$ cat src/rtl/spi_adc_reader.sv
// Multi-channel SPI ADC front end: shared SCK/CS_N, per-channel SDO capture,
// field extraction and a valid/ready result register with sticky overrun.
module spi_adc_reader #(
  parameter int HBDIV      = 1,
  parameter int FRAME_BITS = 16,
  parameter int DATA_BITS  = 12,
  parameter int LEAD_BITS  = 2,
  parameter int CHANNELS   = 2,
  parameter int GAP_CLKS   = 4
) (
  input  logic                          clk,
  input  logic                          rst,
  input  logic                          start,
  input  logic                          cont_en,
  output logic                          busy,
  output logic                          sck,
  output logic                          cs_n,
  input  logic [CHANNELS-1:0]           sdo,
  output logic [CHANNELS*DATA_BITS-1:0] out_data,
  output logic                          out_valid,
  input  logic                          out_ready,
  output logic                          overrun,
  input  logic                          clr_ovr
);

  localparam int HW = $clog2(2*FRAME_BITS+1);
  localparam int DW = (HBDIV > 1) ? $clog2(HBDIV) : 1;
  localparam int GW = (GAP_CLKS > 1) ? $clog2(GAP_CLKS) : 1;
  localparam logic [HW-1:0] H_LAST   = HW'(2*FRAME_BITS);
  localparam logic [DW-1:0] DIV_LAST = DW'(HBDIV-1);
  localparam logic [GW-1:0] GAP_LAST = GW'(GAP_CLKS-1);

  typedef enum logic [1:0] {S_IDLE, S_FRAME, S_GAP} state_t;

  state_t                        r_state;
  logic [DW-1:0]                 r_div;
  logic [HW-1:0]                 r_h;
  logic [GW-1:0]                 r_gap;
  logic [FRAME_BITS-1:0]         r_shift [CHANNELS];
  logic                          r_busy;
  logic                          r_sck;
  logic                          r_cs_n;
  logic [CHANNELS*DATA_BITS-1:0] r_out_data;
  logic                          r_out_valid;
  logic                          r_overrun;

  logic                          w_tick;
  logic                          w_load;
  logic                          w_ovr_set;
  logic [CHANNELS*DATA_BITS-1:0] w_sample;

  assign w_tick    = (r_div == DIV_LAST);
  assign w_load    = (r_state == S_FRAME) && w_tick && (r_h == H_LAST);
  assign w_ovr_set = w_load && r_out_valid && !out_ready;

  always_comb begin
    w_sample = '0;
    for (int unsigned c = 0; c < CHANNELS; c++)
      w_sample[c*DATA_BITS +: DATA_BITS] = r_shift[c][FRAME_BITS-1-LEAD_BITS -: DATA_BITS];
  end

  always_ff @(posedge clk or posedge rst) begin
    if (rst) begin
      r_state     <= S_IDLE;
      r_div       <= '0;
      r_h         <= '0;
      r_gap       <= '0;
      for (int unsigned c = 0; c < CHANNELS; c++) r_shift[c] <= '0;
      r_busy      <= 1'b0;
      r_sck       <= 1'b0;
      r_cs_n      <= 1'b1;
      r_out_data  <= '0;
      r_out_valid <= 1'b0;
      r_overrun   <= 1'b0;
    end else begin
      // a set event on the same edge as clr_ovr must win
      if (w_ovr_set)    r_overrun <= 1'b1;
      else if (clr_ovr) r_overrun <= 1'b0;

      if (w_load) begin
        r_out_data  <= w_sample;
        r_out_valid <= 1'b1;
      end else if (out_ready) begin
        r_out_valid <= 1'b0;
      end

      case (r_state)
        S_IDLE: begin
          if (start || cont_en) begin
            r_state <= S_FRAME;
            r_busy  <= 1'b1;
            r_cs_n  <= 1'b0;
            r_sck   <= 1'b0;
            r_div   <= '0;
            r_h     <= '0;
          end
        end
        S_FRAME: begin
          r_div <= w_tick ? '0 : r_div + 1'b1;
          if (w_tick) begin
            if (r_h == H_LAST) begin
              r_state <= S_GAP;
              r_cs_n  <= 1'b1;
              r_sck   <= 1'b0;
              r_gap   <= '0;
            end else begin
              r_h   <= r_h + 1'b1;
              r_sck <= ~r_h[0];
            end
            // end of an sck-high phase: capture one bit per channel, MSB first
            if (r_h[0]) begin
              for (int unsigned c = 0; c < CHANNELS; c++)
                r_shift[c] <= {r_shift[c][FRAME_BITS-2:0], sdo[c]};
            end
          end
        end
        S_GAP: begin
          if (r_gap == GAP_LAST) begin
            if (cont_en) begin
              r_state <= S_FRAME;
              r_cs_n  <= 1'b0;
              r_sck   <= 1'b0;
              r_div   <= '0;
              r_h     <= '0;
            end else begin
              r_state <= S_IDLE;
              r_busy  <= 1'b0;
            end
          end else begin
            r_gap <= r_gap + 1'b1;
          end
        end
        default: r_state <= S_IDLE;
      endcase
    end
  end

  assign busy      = r_busy;
  assign sck       = r_sck;
  assign cs_n      = r_cs_n;
  assign out_data  = r_out_data;
  assign out_valid = r_out_valid;
  assign overrun   = r_overrun;

endmodule

$ cat config.mk
export PLATFORM = ihp-sg13g2
export DESIGN_NAME = spi_adc_reader
export DESIGN_NICKNAME = d
export VERILOG_FILES = /design/src/rtl/spi_adc_reader.sv
export SDC_FILE = /design/constraint.sdc
export NUM_CORES = 1
export LEC_CHECK = 0
export ABC_AREA = 1
export BUFFER_PORTS_ARGS = -buffer_cell sg13g2_buf_2
export CORE_ASPECT_RATIO = 0.9
export CORE_MARGIN = 25
export CORE_UTILIZATION = 56
export CTS_CLUSTER_DIAMETER = 60
export CTS_CLUSTER_SIZE = 8
export DETAILED_ROUTE_END_ITERATION = 7
export PLACE_DENSITY_LB_ADDON = 0.05
export RECOVER_POWER = 25
export SETUP_SLACK_MARGIN = 0.15
export SYNTH_ARGS = -nofsm -noshare
export SYNTH_HDL_FRONTEND = slang
export SYNTH_SLANG_ARGS = --single-unit
$ cat constraint.sdc
create_clock -name clk -period 2.5 [get_ports clk]
set_clock_uncertainty 0.15 [all_clocks]
set_input_delay 0.5 -clock clk [delete_from_list [all_inputs] [get_ports clk]]
set_output_delay 0.5 -clock clk [all_outputs]
set_load 0.02 [all_outputs]
==> results of run 1 <==
==> how the worst max path moves through the flow <==
stage | endpoint | slack [ps] | start
after floorplan | busy | 470 | rst
after CTS | r_h[1] | 920 | r_state[0]
after detailed placement | out_data[19] | 950 | r_state[0]
final | r_h[1] | 800 | r_state[0]
after global placement | r_h[5] | 1000 | r_state[0]
after global routing | r_h[1] | 600 | r_state[0]
==> stage by stage <==
stage	instances	hold WS, ps	total power, mW	utilization, %
2_1_floorplan	271	116.5	2.662	-
3_3_place_gp	322	127.1	2.871	62.28
3_5_place_dp	322	133.5	2.893	62.28
4_1_cts	352	143.4	3.696	67.63
5_1_grt	352	154.3	3.867	67.51
6_report	352	141.1	3.655	67.51
==> cell type report <==
type | count | area (µm²)
fillers | 428 | 2807
inverters | 34 | 199.6
flip-flops and latches | 67 | 3282
repair buffers | 62 | 515.3
multi-input cells | 159 | 1372
clock buffers | 17 | 391.9
clock inverters | 13 | 70.76
==> power groups by stage <==
stage | registers [mW] | clock network, mW | logic [mW]
after floorplan | 2.22 | 0 | 0.440
after global placement | 2.17 | 0 | 0.704
after detailed placement | 2.17 | 0 | 0.718
after CTS | 2.16 | 0.808 | 0.730
after global routing | 2.19 | 0.852 | 0.824
final | 2.15 | 0.793 | 0.710
==> cells in the final DEF (no fill, tap or decap) <==
cell type,Yosys,layout
nand2_1,44,45
inv_1,30,43
nand3_1,5,5
nand3b_1,3,3
a21oi_1,30,30
buf_1,1,26
dfrbpq_1,67,67
buf_8,4,16
o21ai_1,26,26
nand2b_1,4,4
nand2_2,2,1
mux2_1,7,7
nor2_1,35,37
inv_4,2,2
inv_2,2,2
nor2_2,3,1
buf_4,5,1
buf_2,1,36
==> flip-flops by register name, summed over array words and instances (netlist names) <==
register / count
out_valid: 1
cs_n: 1
busy: 1
sck: 1
r_shift: 28
r_state: 2
out_data: 24
overrun: 1
r_h: 6
r_gap: 2
==> layer usage <==
layer | wire (µm) | global-route usage, %
Metal5 | 0 | 0
Metal4 | 72 | 0
Metal3 | 3316 | 8.443
Metal2 | 4057 | 13.12
==> cell families (layout without fill, tap and decap cells) <==
logic type / Yosys count / in the layout / synth area share (%)
AO/OA/AOI/OAI: 56 / 56 / 10.06
buffers and inverters: 45 / 126 / 7.584
flip-flops: 67 / 67 / 65.03
AND/OR/NAND/NOR: 96 / 96 / 14.81
multiplexers: 7 / 7 / 2.516
==> worst max-delay path: stages (launching register included) <==
cell and delay (ps):
dfrbpq_1 210, inv_2 40, nor2_1 240, inv_2 100
nor2_2 180, buf_1 170, buf_1 210, inv_4 70
nand2_2 90, nand2_1 70, nand2_1 40
==> flow_summary.json, run 1 <==
{
  "period_needed_ps": 1699,
  "drv_fanout": 1,
  "r2r_end": "r_h[1]",
  "hpwl_um": 5638,
  "grt_pass1_vias": 1989,
  "syn2layout_area_growth_pct": 15.53,
  "clk_latency_ps": 330,
  "r2r_slack_ps": 800,
  "drt_iter0_drc": 83,
  "finalWirelength_um": 7447,
  "postCtsSetupBuffers": 0,
  "dpl_worst_slack_ps": 952.5,
  "yosysMostFrequentCell": "dfrbpq_1",
  "switchingPower_mw": 0.8579,
  "path_clk_slew_ps": 30,
  "synth-main-ff-cell": "dfrbpq_1",
  "power.density_nw_per_um2": 626.8,
  "critPathCaptureType": "register",
  "clock.fmax_ghz": 0.5884,
  "place_congestion": 0.5004,
  "design_area_um2": 5831,
  "io_pins": 37,
  "gr-total-overflow": 0,
  "cts_made_buffers": 17,
  "antenna_found_initial": 0,
  "setup_violations": 0,
  "yosys_warnings": 1,
  "syn_nets": 279,
  "r2r_cells": 10,
  "p_leak_nw": 209.4,
  "nets": 349,
  "reg2reg_from": "r_state[0]",
  "holdBufCountCts": 0,
  "cts_sinks": 67,
  "violations": "fanout limit",
  "die_y_um": 140.1,
  "drive_gt1_share_pct": 16.76,
  "synth.avg_cell_area_um2": 18.63,
  "cts_root_buffer": "buf_4",
  "grt_pass1_wl_um": 12100,
  "ys_ff_latch": 67,
  "finalHoldViolCount": 0,
  "status": "complete, but fails checks",
  "slew_headroom_pct": 87.82,
  "drc": 0,
  "die_area_um2": 21020,
  "synth_top_area_cell": "dfrbpq_1",
  "p_int_mw": 2.797,
  "core_um2": 8638,
  "critical_path_class": "reg2reg",
  "seq_power_share_pct": 58.9,
  "placed_cell_area_um2": 5380,
  "diodes": 0,
  "pwr-share-clk_pct": 21.7,
  "syn_inst": 271,
  "rsz0062_at_grt": "no",
  "min_period_over_period_pct": 67.98,
  "hold_class": "reg2reg",
  "wl_per_cell_um": 21.16,
  "start_kind": "register",
  "grt_max_degree": 17,
  "cp_max_fo": 8,
  "track_usage_pct": 5.273,
  "vias": 1908,
  "drt_pass1_iterations": 4,
  "drt-vias-per-instance": 5.420,
  "io_buffers": 36,
  "worst_slack_ps": 800.5,
  "tightest_slew_ps": 305.3,
  "whs_path_depth": 2,
  "synth.top_cell.area_share_pct": 65.03,
  "vdd_drop_max_v": 0.007804,
  "rows": 23,
  "synth_cell_types": 18,
  "antenna_left": 0,
  "cts_tree": "done",
  "syn-cell-area_um2": 5048,
  "sw_frac_of_total_pct": 23.47,
  "taps": 0,
  "slew_viol_final": 0,
  "arrival_ps": 1760,
  "yosysSeqAreaShare_pct": 65.03,
  "hold_end": "r_shift[1]",
  "pwr-share-comb_pct": 19.4,
  "fin_tns_setup_ps": 0,
  "cap_violations": 0,
  "hp-start": "r_shift[1]",
  "synthTopCellsByCount": "67 x dfrbpq_1, 44 x nand2_1, 35 x nor2_1, 30 x a21oi_1, 30 x inv_1",
  "start_util_pct": 58.43,
  "synth_area_leaders": "dfrbpq_1 65%, nand2_1 6.3%, a21oi_1 5.4%",
  "die_x_um": 150.1,
  "cts_resized": 0,
  "htree_levels": 4,
  "cp.required_ps": 2560,
  "clk_path_buf_depth": 2
}
Note: power is estimated with default switching activity, not from simulation.
==> run 2, diff against run 1 <==
==> constraint.sdc (replaced) <==
create_clock -name clk -period 1.7 [get_ports clk]
set_clock_uncertainty 0.15 [all_clocks]
set_input_delay 0.34 -clock clk [delete_from_list [all_inputs] [get_ports clk]]
set_output_delay 0.34 -clock clk [all_outputs]
set_load 0.02 [all_outputs]
==> run 2 against run 1 <==
Net effect:
- the run still ends with fanout limit unresolved
- critical path depth is 2 lower
- worst setup slack worse by 490 ps
- final cell count is 0.28% higher
- sequential share of layout area is 0.30 points lower
- via count is 1.0% higher
- critical endpoint is now out_data[20]
- largest power group unchanged
- highest routed layer is now Metal5
==> flow_summary.json, run 2 (synthesis results as in run 1) <==
{
  "cts_root_buffer": "buf_4",
  "start_kind": "register",
  "grt_pass1_vias": 2057,
  "p_total_mw": 5.398,
  "vdd_drop_max_v": 0.007035,
  "finalHoldViolCount": 0,
  "cts_resized": 0,
  "slowest_stage": "dfrbpq_1",
  "status": "complete, but fails checks",
  "final_cell_mix": "67 x dfrbpq_1, 44 x nand2_1, 43 x inv_1",
  "min_period_over_period_pct": 81.52,
  "clock.fmax_ghz": 0.7216,
  "grt_max_degree": 17,
  "hpwl_um": 5722,
  "die_area_um2": 21020,
  "p_leak_nw": 209.9,
  "drive_gt1_share_pct": 18.70,
  "drt_iter0_drc": 124,
  "cap_violations": 0,
  "pwr-share-clk_pct": 21.7,
  "gr-total-overflow": 0,
  "vias": 1928,
  "rsz0062_at_grt": "no",
  "power.density_nw_per_um2": 920.7,
  "critPathTopFamily": "buffers and inverters",
  "violations": "fanout limit",
  "holdBufCountCts": 0,
  "drt-vias-per-instance": 5.462,
  "syn2layout_area_growth_pct": 16.14,
  "drv_fanout": 1,
  "pwr-share-comb_pct": 19.5,
  "worstPathCellList": "inv_2 -> nor2_2 -> inv_2 -> nor2_2 -> buf_1 -> buf_1 -> nor2_1 -> a21oi_1",
  "period_needed_ps": 1386,
  "largest_reg_flops": 28,
  "cts_tree": "done",
  "switchingPower_mw": 1.277,
  "grt_pass1_wl_um": 12610,
  "wl_metal2_um": 4027,
  "max_stage_delay_ps": 210,
  "critPathCaptureType": "register",
  "track_usage_pct": 5.460,
  "p_int_mw": 4.120,
  "diodes": 0,
  "arrival_ps": 1440,
  "timing.hold.ws_ps": 46.22,
  "critical_path_buf_inv_count": 4,
  "critical_path_class": "reg2reg",
  "sw_frac_of_total_pct": 23.67,
  "cp.required_ps": 1760,
  "cts_sinks": 67,
  "antenna_left": 0,
  "final_common_cell": "dfrbpq_1",
  "slew_viol_final": 0,
  "top_register": "r_shift",
  "start_util_pct": 58.43,
  "htree_levels": 4,
  "hold_class": "in2reg",
  "drt_pass1_iterations": 4,
  "tightest_slew_ps": 226.3,
  "taps": 0,
  "slew_headroom_pct": 90.97,
  "clk_latency_ps": 330,
  "dr_wl_metal3_um": 3355,
  "cp_max_fo": 8,
  "finalWirelength_um": 7480,
  "wl_metal4_um": 94,
  "die_x_um": 150.1,
  "clk_path_buf_depth": 2,
  "die_y_um": 140.1,
  "postCtsSetupBuffers": 0,
  "rows": 23,
  "drc": 0,
  "antenna_found_initial": 0,
  "seq_power_share_pct": 58.8,
  "cts_made_buffers": 17,
  "fin_tns_setup_ps": 0,
  "highest_layer": "Metal5",
  "place_congestion": 0.5007,
  "wl_per_cell_um": 21.19,
  "setup_violations": 0,
  "fillerInstances": 418,
  "io_buffers": 36,
  "path_clk_slew_ps": 30,
  "io_pins": 37,
  "nets": 350,
  "core_um2": 8638,
  "r2r_slack_ps": 310
}
==> run 2: cell type report <==
cell class	instances	area (µm²)	area share, %
flip-flops and latches	67	3282	55.99
multi-input cells	159	1383	23.58
repair buffers	63	535.2	9.130
clock buffers	17	391.9	6.685
inverters	34	199.6	3.405
clock inverters	13	70.76	1.207
==> run 2: through the flow <==
step	utilization (%)	std cells	setup WS (ps)	area, µm²
after floorplan	-	271	421.6	5049
after CTS	67.91	353	321.5	5866
after global placement	62.55	323	384.1	5403
final	67.86	353	314.2	5862
after global routing	67.86	353	180.6	5862
after detailed placement	62.55	323	329.9	5403
==> run 2: power by group through the flow <==
stage | Sequential [mW] | Combinational (mW) | Clock, mW
after floorplan | 3.26 | 0.647 | 0
after global placement | 3.19 | 1.05 | 0
after detailed placement | 3.20 | 1.07 | 0
after CTS | 3.18 | 1.08 | 1.20
after global routing | 3.23 | 1.21 | 1.27
final | 3.18 | 1.05 | 1.17
==> run 2: per-layer routing <==
metal	vias to the layer above	track usage (%)
Metal2	834	13.29
Metal5	-	0
Metal1	1073	-
Metal4	2	0
Metal3	19	8.972
==> run 2: worst paths after layout <==
| kind | end | depth (start not counted) | from |
|---|---|---|---|
| setup / recovery | out_data[20] | 8 | r_state[0] |
| hold / removal | r_shift[0] | 3 | sdo[1] |
| setup reg to reg | out_data[20] | 8 | r_state[0] |
| hold reg to reg | r_shift[11] | 2 | r_shift[11] |
| max in group asynchronous | r_shift[17] | 4 | rst |
| min in group asynchronous | r_h[5] | 2 | rst |
==> run 2: worst min-delay path, stage by stage <==
cell     delay, ps
buf_2           50
nor2_1          30
a21oi_1         40
==> run 3, diff against run 2 <==
==> constraint.sdc (replaced) <==
create_clock -name clk -period 1.3 [get_ports clk]
set_clock_uncertainty 0.15 [all_clocks]
set_input_delay 0.26 -clock clk [delete_from_list [all_inputs] [get_ports clk]]
set_output_delay 0.26 -clock clk [all_outputs]
set_load 0.02 [all_outputs]
==> run 3 against run 2 <==
Net effect:
- the flow still finishes with violations (fanout limit)
- clock-buffer cell count did not move
- largest power group unchanged
- critical path depth fell by 3
- sequential share of layout area fell by 3.5 points
- combinational power rose by 44%
- largest cell class unchanged
- final cell count rose by 7.9%
- global-route usage barely moved
==> flow_summary.json, run 3 (synthesis results as in run 1) <==
{
  "p_int_mw": 5.486,
  "tightest_slew_ps": 233.9,
  "track_usage_pct": 5.451,
  "final_cell_mix": "58 x dfrbpq_1, 46 x buf_2, 41 x inv_1",
  "hold_class": "in2reg",
  "antenna_found_initial": 0,
  "critical_path.startpoint": "rst",
  "cts_tree": "done",
  "setup_violations": 0,
  "finalWirelength_um": 7979,
  "io_buffers": 36,
  "seq_power_share_pct": 57.8,
  "clk_latency_ps": 330,
  "cp.required_ps": 1330,
  "pwr-share-clk_pct": 21.2,
  "syn2layout_area_growth_pct": 24.41,
  "r2r_slack_ps": 140,
  "timing.hold.ws_ps": 16.63,
  "arrival_ps": 1230,
  "power.density_nw_per_um2": 1148,
  "start_kind": "input port",
  "path_clk_slew_ps": 30,
  "cts_root_buffer": "buf_4",
  "critical_path_class": "in2async",
  "drive_gt1_share_pct": 25.98,
  "core_um2": 8638,
  "reg2reg_from": "r_h[3]",
  "die_area_um2": 21020,
  "clock.fmax_ghz": 0.8356,
  "slew_headroom_pct": 90.67,
  "r2r_end": "out_data[9]",
  "drt_iter0_drc": 109,
  "cap_violations": 0,
  "p_leak_nw": 192.5,
  "gr-total-overflow": 0,
  "die_y_um": 140.1,
  "top_register": "r_shift",
  "cp_max_fo": 8,
  "drc": 0,
  "taps": 0,
  "cp-endpoint": "r_shift[23]",
  "vias": 2051,
  "sw_frac_of_total_pct": 23.91,
  "die_x_um": 150.1,
  "period_needed_ps": 1197,
  "cts_made_buffers": 17,
  "violations": "fanout limit",
  "diodes": 0,
  "wl_metal2_um": 4283,
  "wl_metal4_um": 149,
  "r2r_cells": 6,
  "start_util_pct": 58.43,
  "fin_tns_setup_ps": 0,
  "rsz0062_at_grt": "yes",
  "dr_wl_metal3_um": 3546,
  "place_congestion": 0.4994,
  "clk_path_buf_depth": 2,
  "min_period_over_period_pct": 92.06,
  "io_pins": 37,
  "critPathCaptureType": "async pin",
  "vdd_drop_max_v": 0.009833,
  "htree_levels": 4,
  "rows": 23,
  "drt_pass1_iterations": 4,
  "hpwl_um": 5674,
  "finalHoldViolCount": 0,
  "grt_max_degree": 17,
  "drt-vias-per-instance": 5.383,
  "pwr-share-comb_pct": 21.0,
  "cts_sinks": 67,
  "grt_pass1_wl_um": 12430,
  "largest_reg_flops": 28,
  "nets": 378,
  "final_common_cell": "dfrbpq_1",
  "antenna_left": 0,
  "wl_per_cell_um": 20.94,
  "status": "complete, but fails checks",
  "slew_viol_final": 0,
  "switchingPower_mw": 1.724,
  "drv_fanout": 1,
  "grt_pass1_vias": 2050
}
## run 3: cell count changes in the layout (fill, tap and decap cells not counted), moves of 6 or more
cell           delta
buf_1            +10
buf_2             +7
dfrbpq_1          -9
dfrbpq_2          +9
dlygate4sd3_1     +6
nand2_1           -6
nand2_2           +6
## run 3: metrics by stage
step / power [mW] / worst slack [ps] / util [%] / instances / cell area (µm²)
global placement: 5.534 / 101.4 / 63.26 / 327 / 5465
CTS: 7.158 / 130.2 / 70.01 / 364 / 6047
floorplan: 5.113 / 238.0 / - / 271 / 5053
finish: 7.210 / 103.3 / 72.69 / 381 / 6280
detailed placement: 5.588 / 65.75 / 63.26 / 327 / 5465
global route: 7.581 / 57.59 / 72.69 / 381 / 6280
## run 3: power by group through the flow
stage,combinational [mW],sequential [mW],clock (mW)
finish,1.51,4.17,1.53
global route,1.70,4.22,1.65
CTS,1.45,4.15,1.56
detailed placement,1.42,4.17,0
global placement,1.37,4.16,0
floorplan,0.847,4.27,0
## run 3: worst max-delay path, stage by stage
cell	delay [ps]
dlygate4sd3_1	350
buf_1	70
inv_1	130
buf_1	210
buf_2	200
## run 3: how the worst min path moves through the flow
stage | to | cells after the start | from
floorplan | r_gap[1] | 2 | r_gap[1]
global placement | r_shift[29] | 2 | r_shift[29]
detailed placement | r_shift[17] | 2 | r_shift[17]
CTS | busy | 3 | cont_en
global route | busy | 3 | cont_en
finish | busy | 3 | cont_en
## run 3: metal layers
layer | share of wire [%] | vias up | track usage (%)
Metal5 | 0 | - | 0
Metal1 | - | 1136 | -
Metal4 | 1.9 | 0 | 0
Metal2 | 54 | 884 | 13.64
Metal3 | 44 | 31 | 8.665
## run 3: final cells by class
type	instances	area, µm²
Multi-Input combinational cell	159	1421
Timing Repair Buffer	91	887.2
Fill cell	394	2359
Inverter	34	210.5
Clock buffer	17	391.9
Sequential cell	67	3299
Clock inverter	13	70.76
## run 3: what timing repair did
item / CTS / global route
endpoints found under the hold margin: 6 / 0
hold buffers: 6 / 0
setup buffers: 1 / 17
resized for setup: 5 / 34
pin swaps: 1 / 10
setup endpoints to repair: 30 / 56
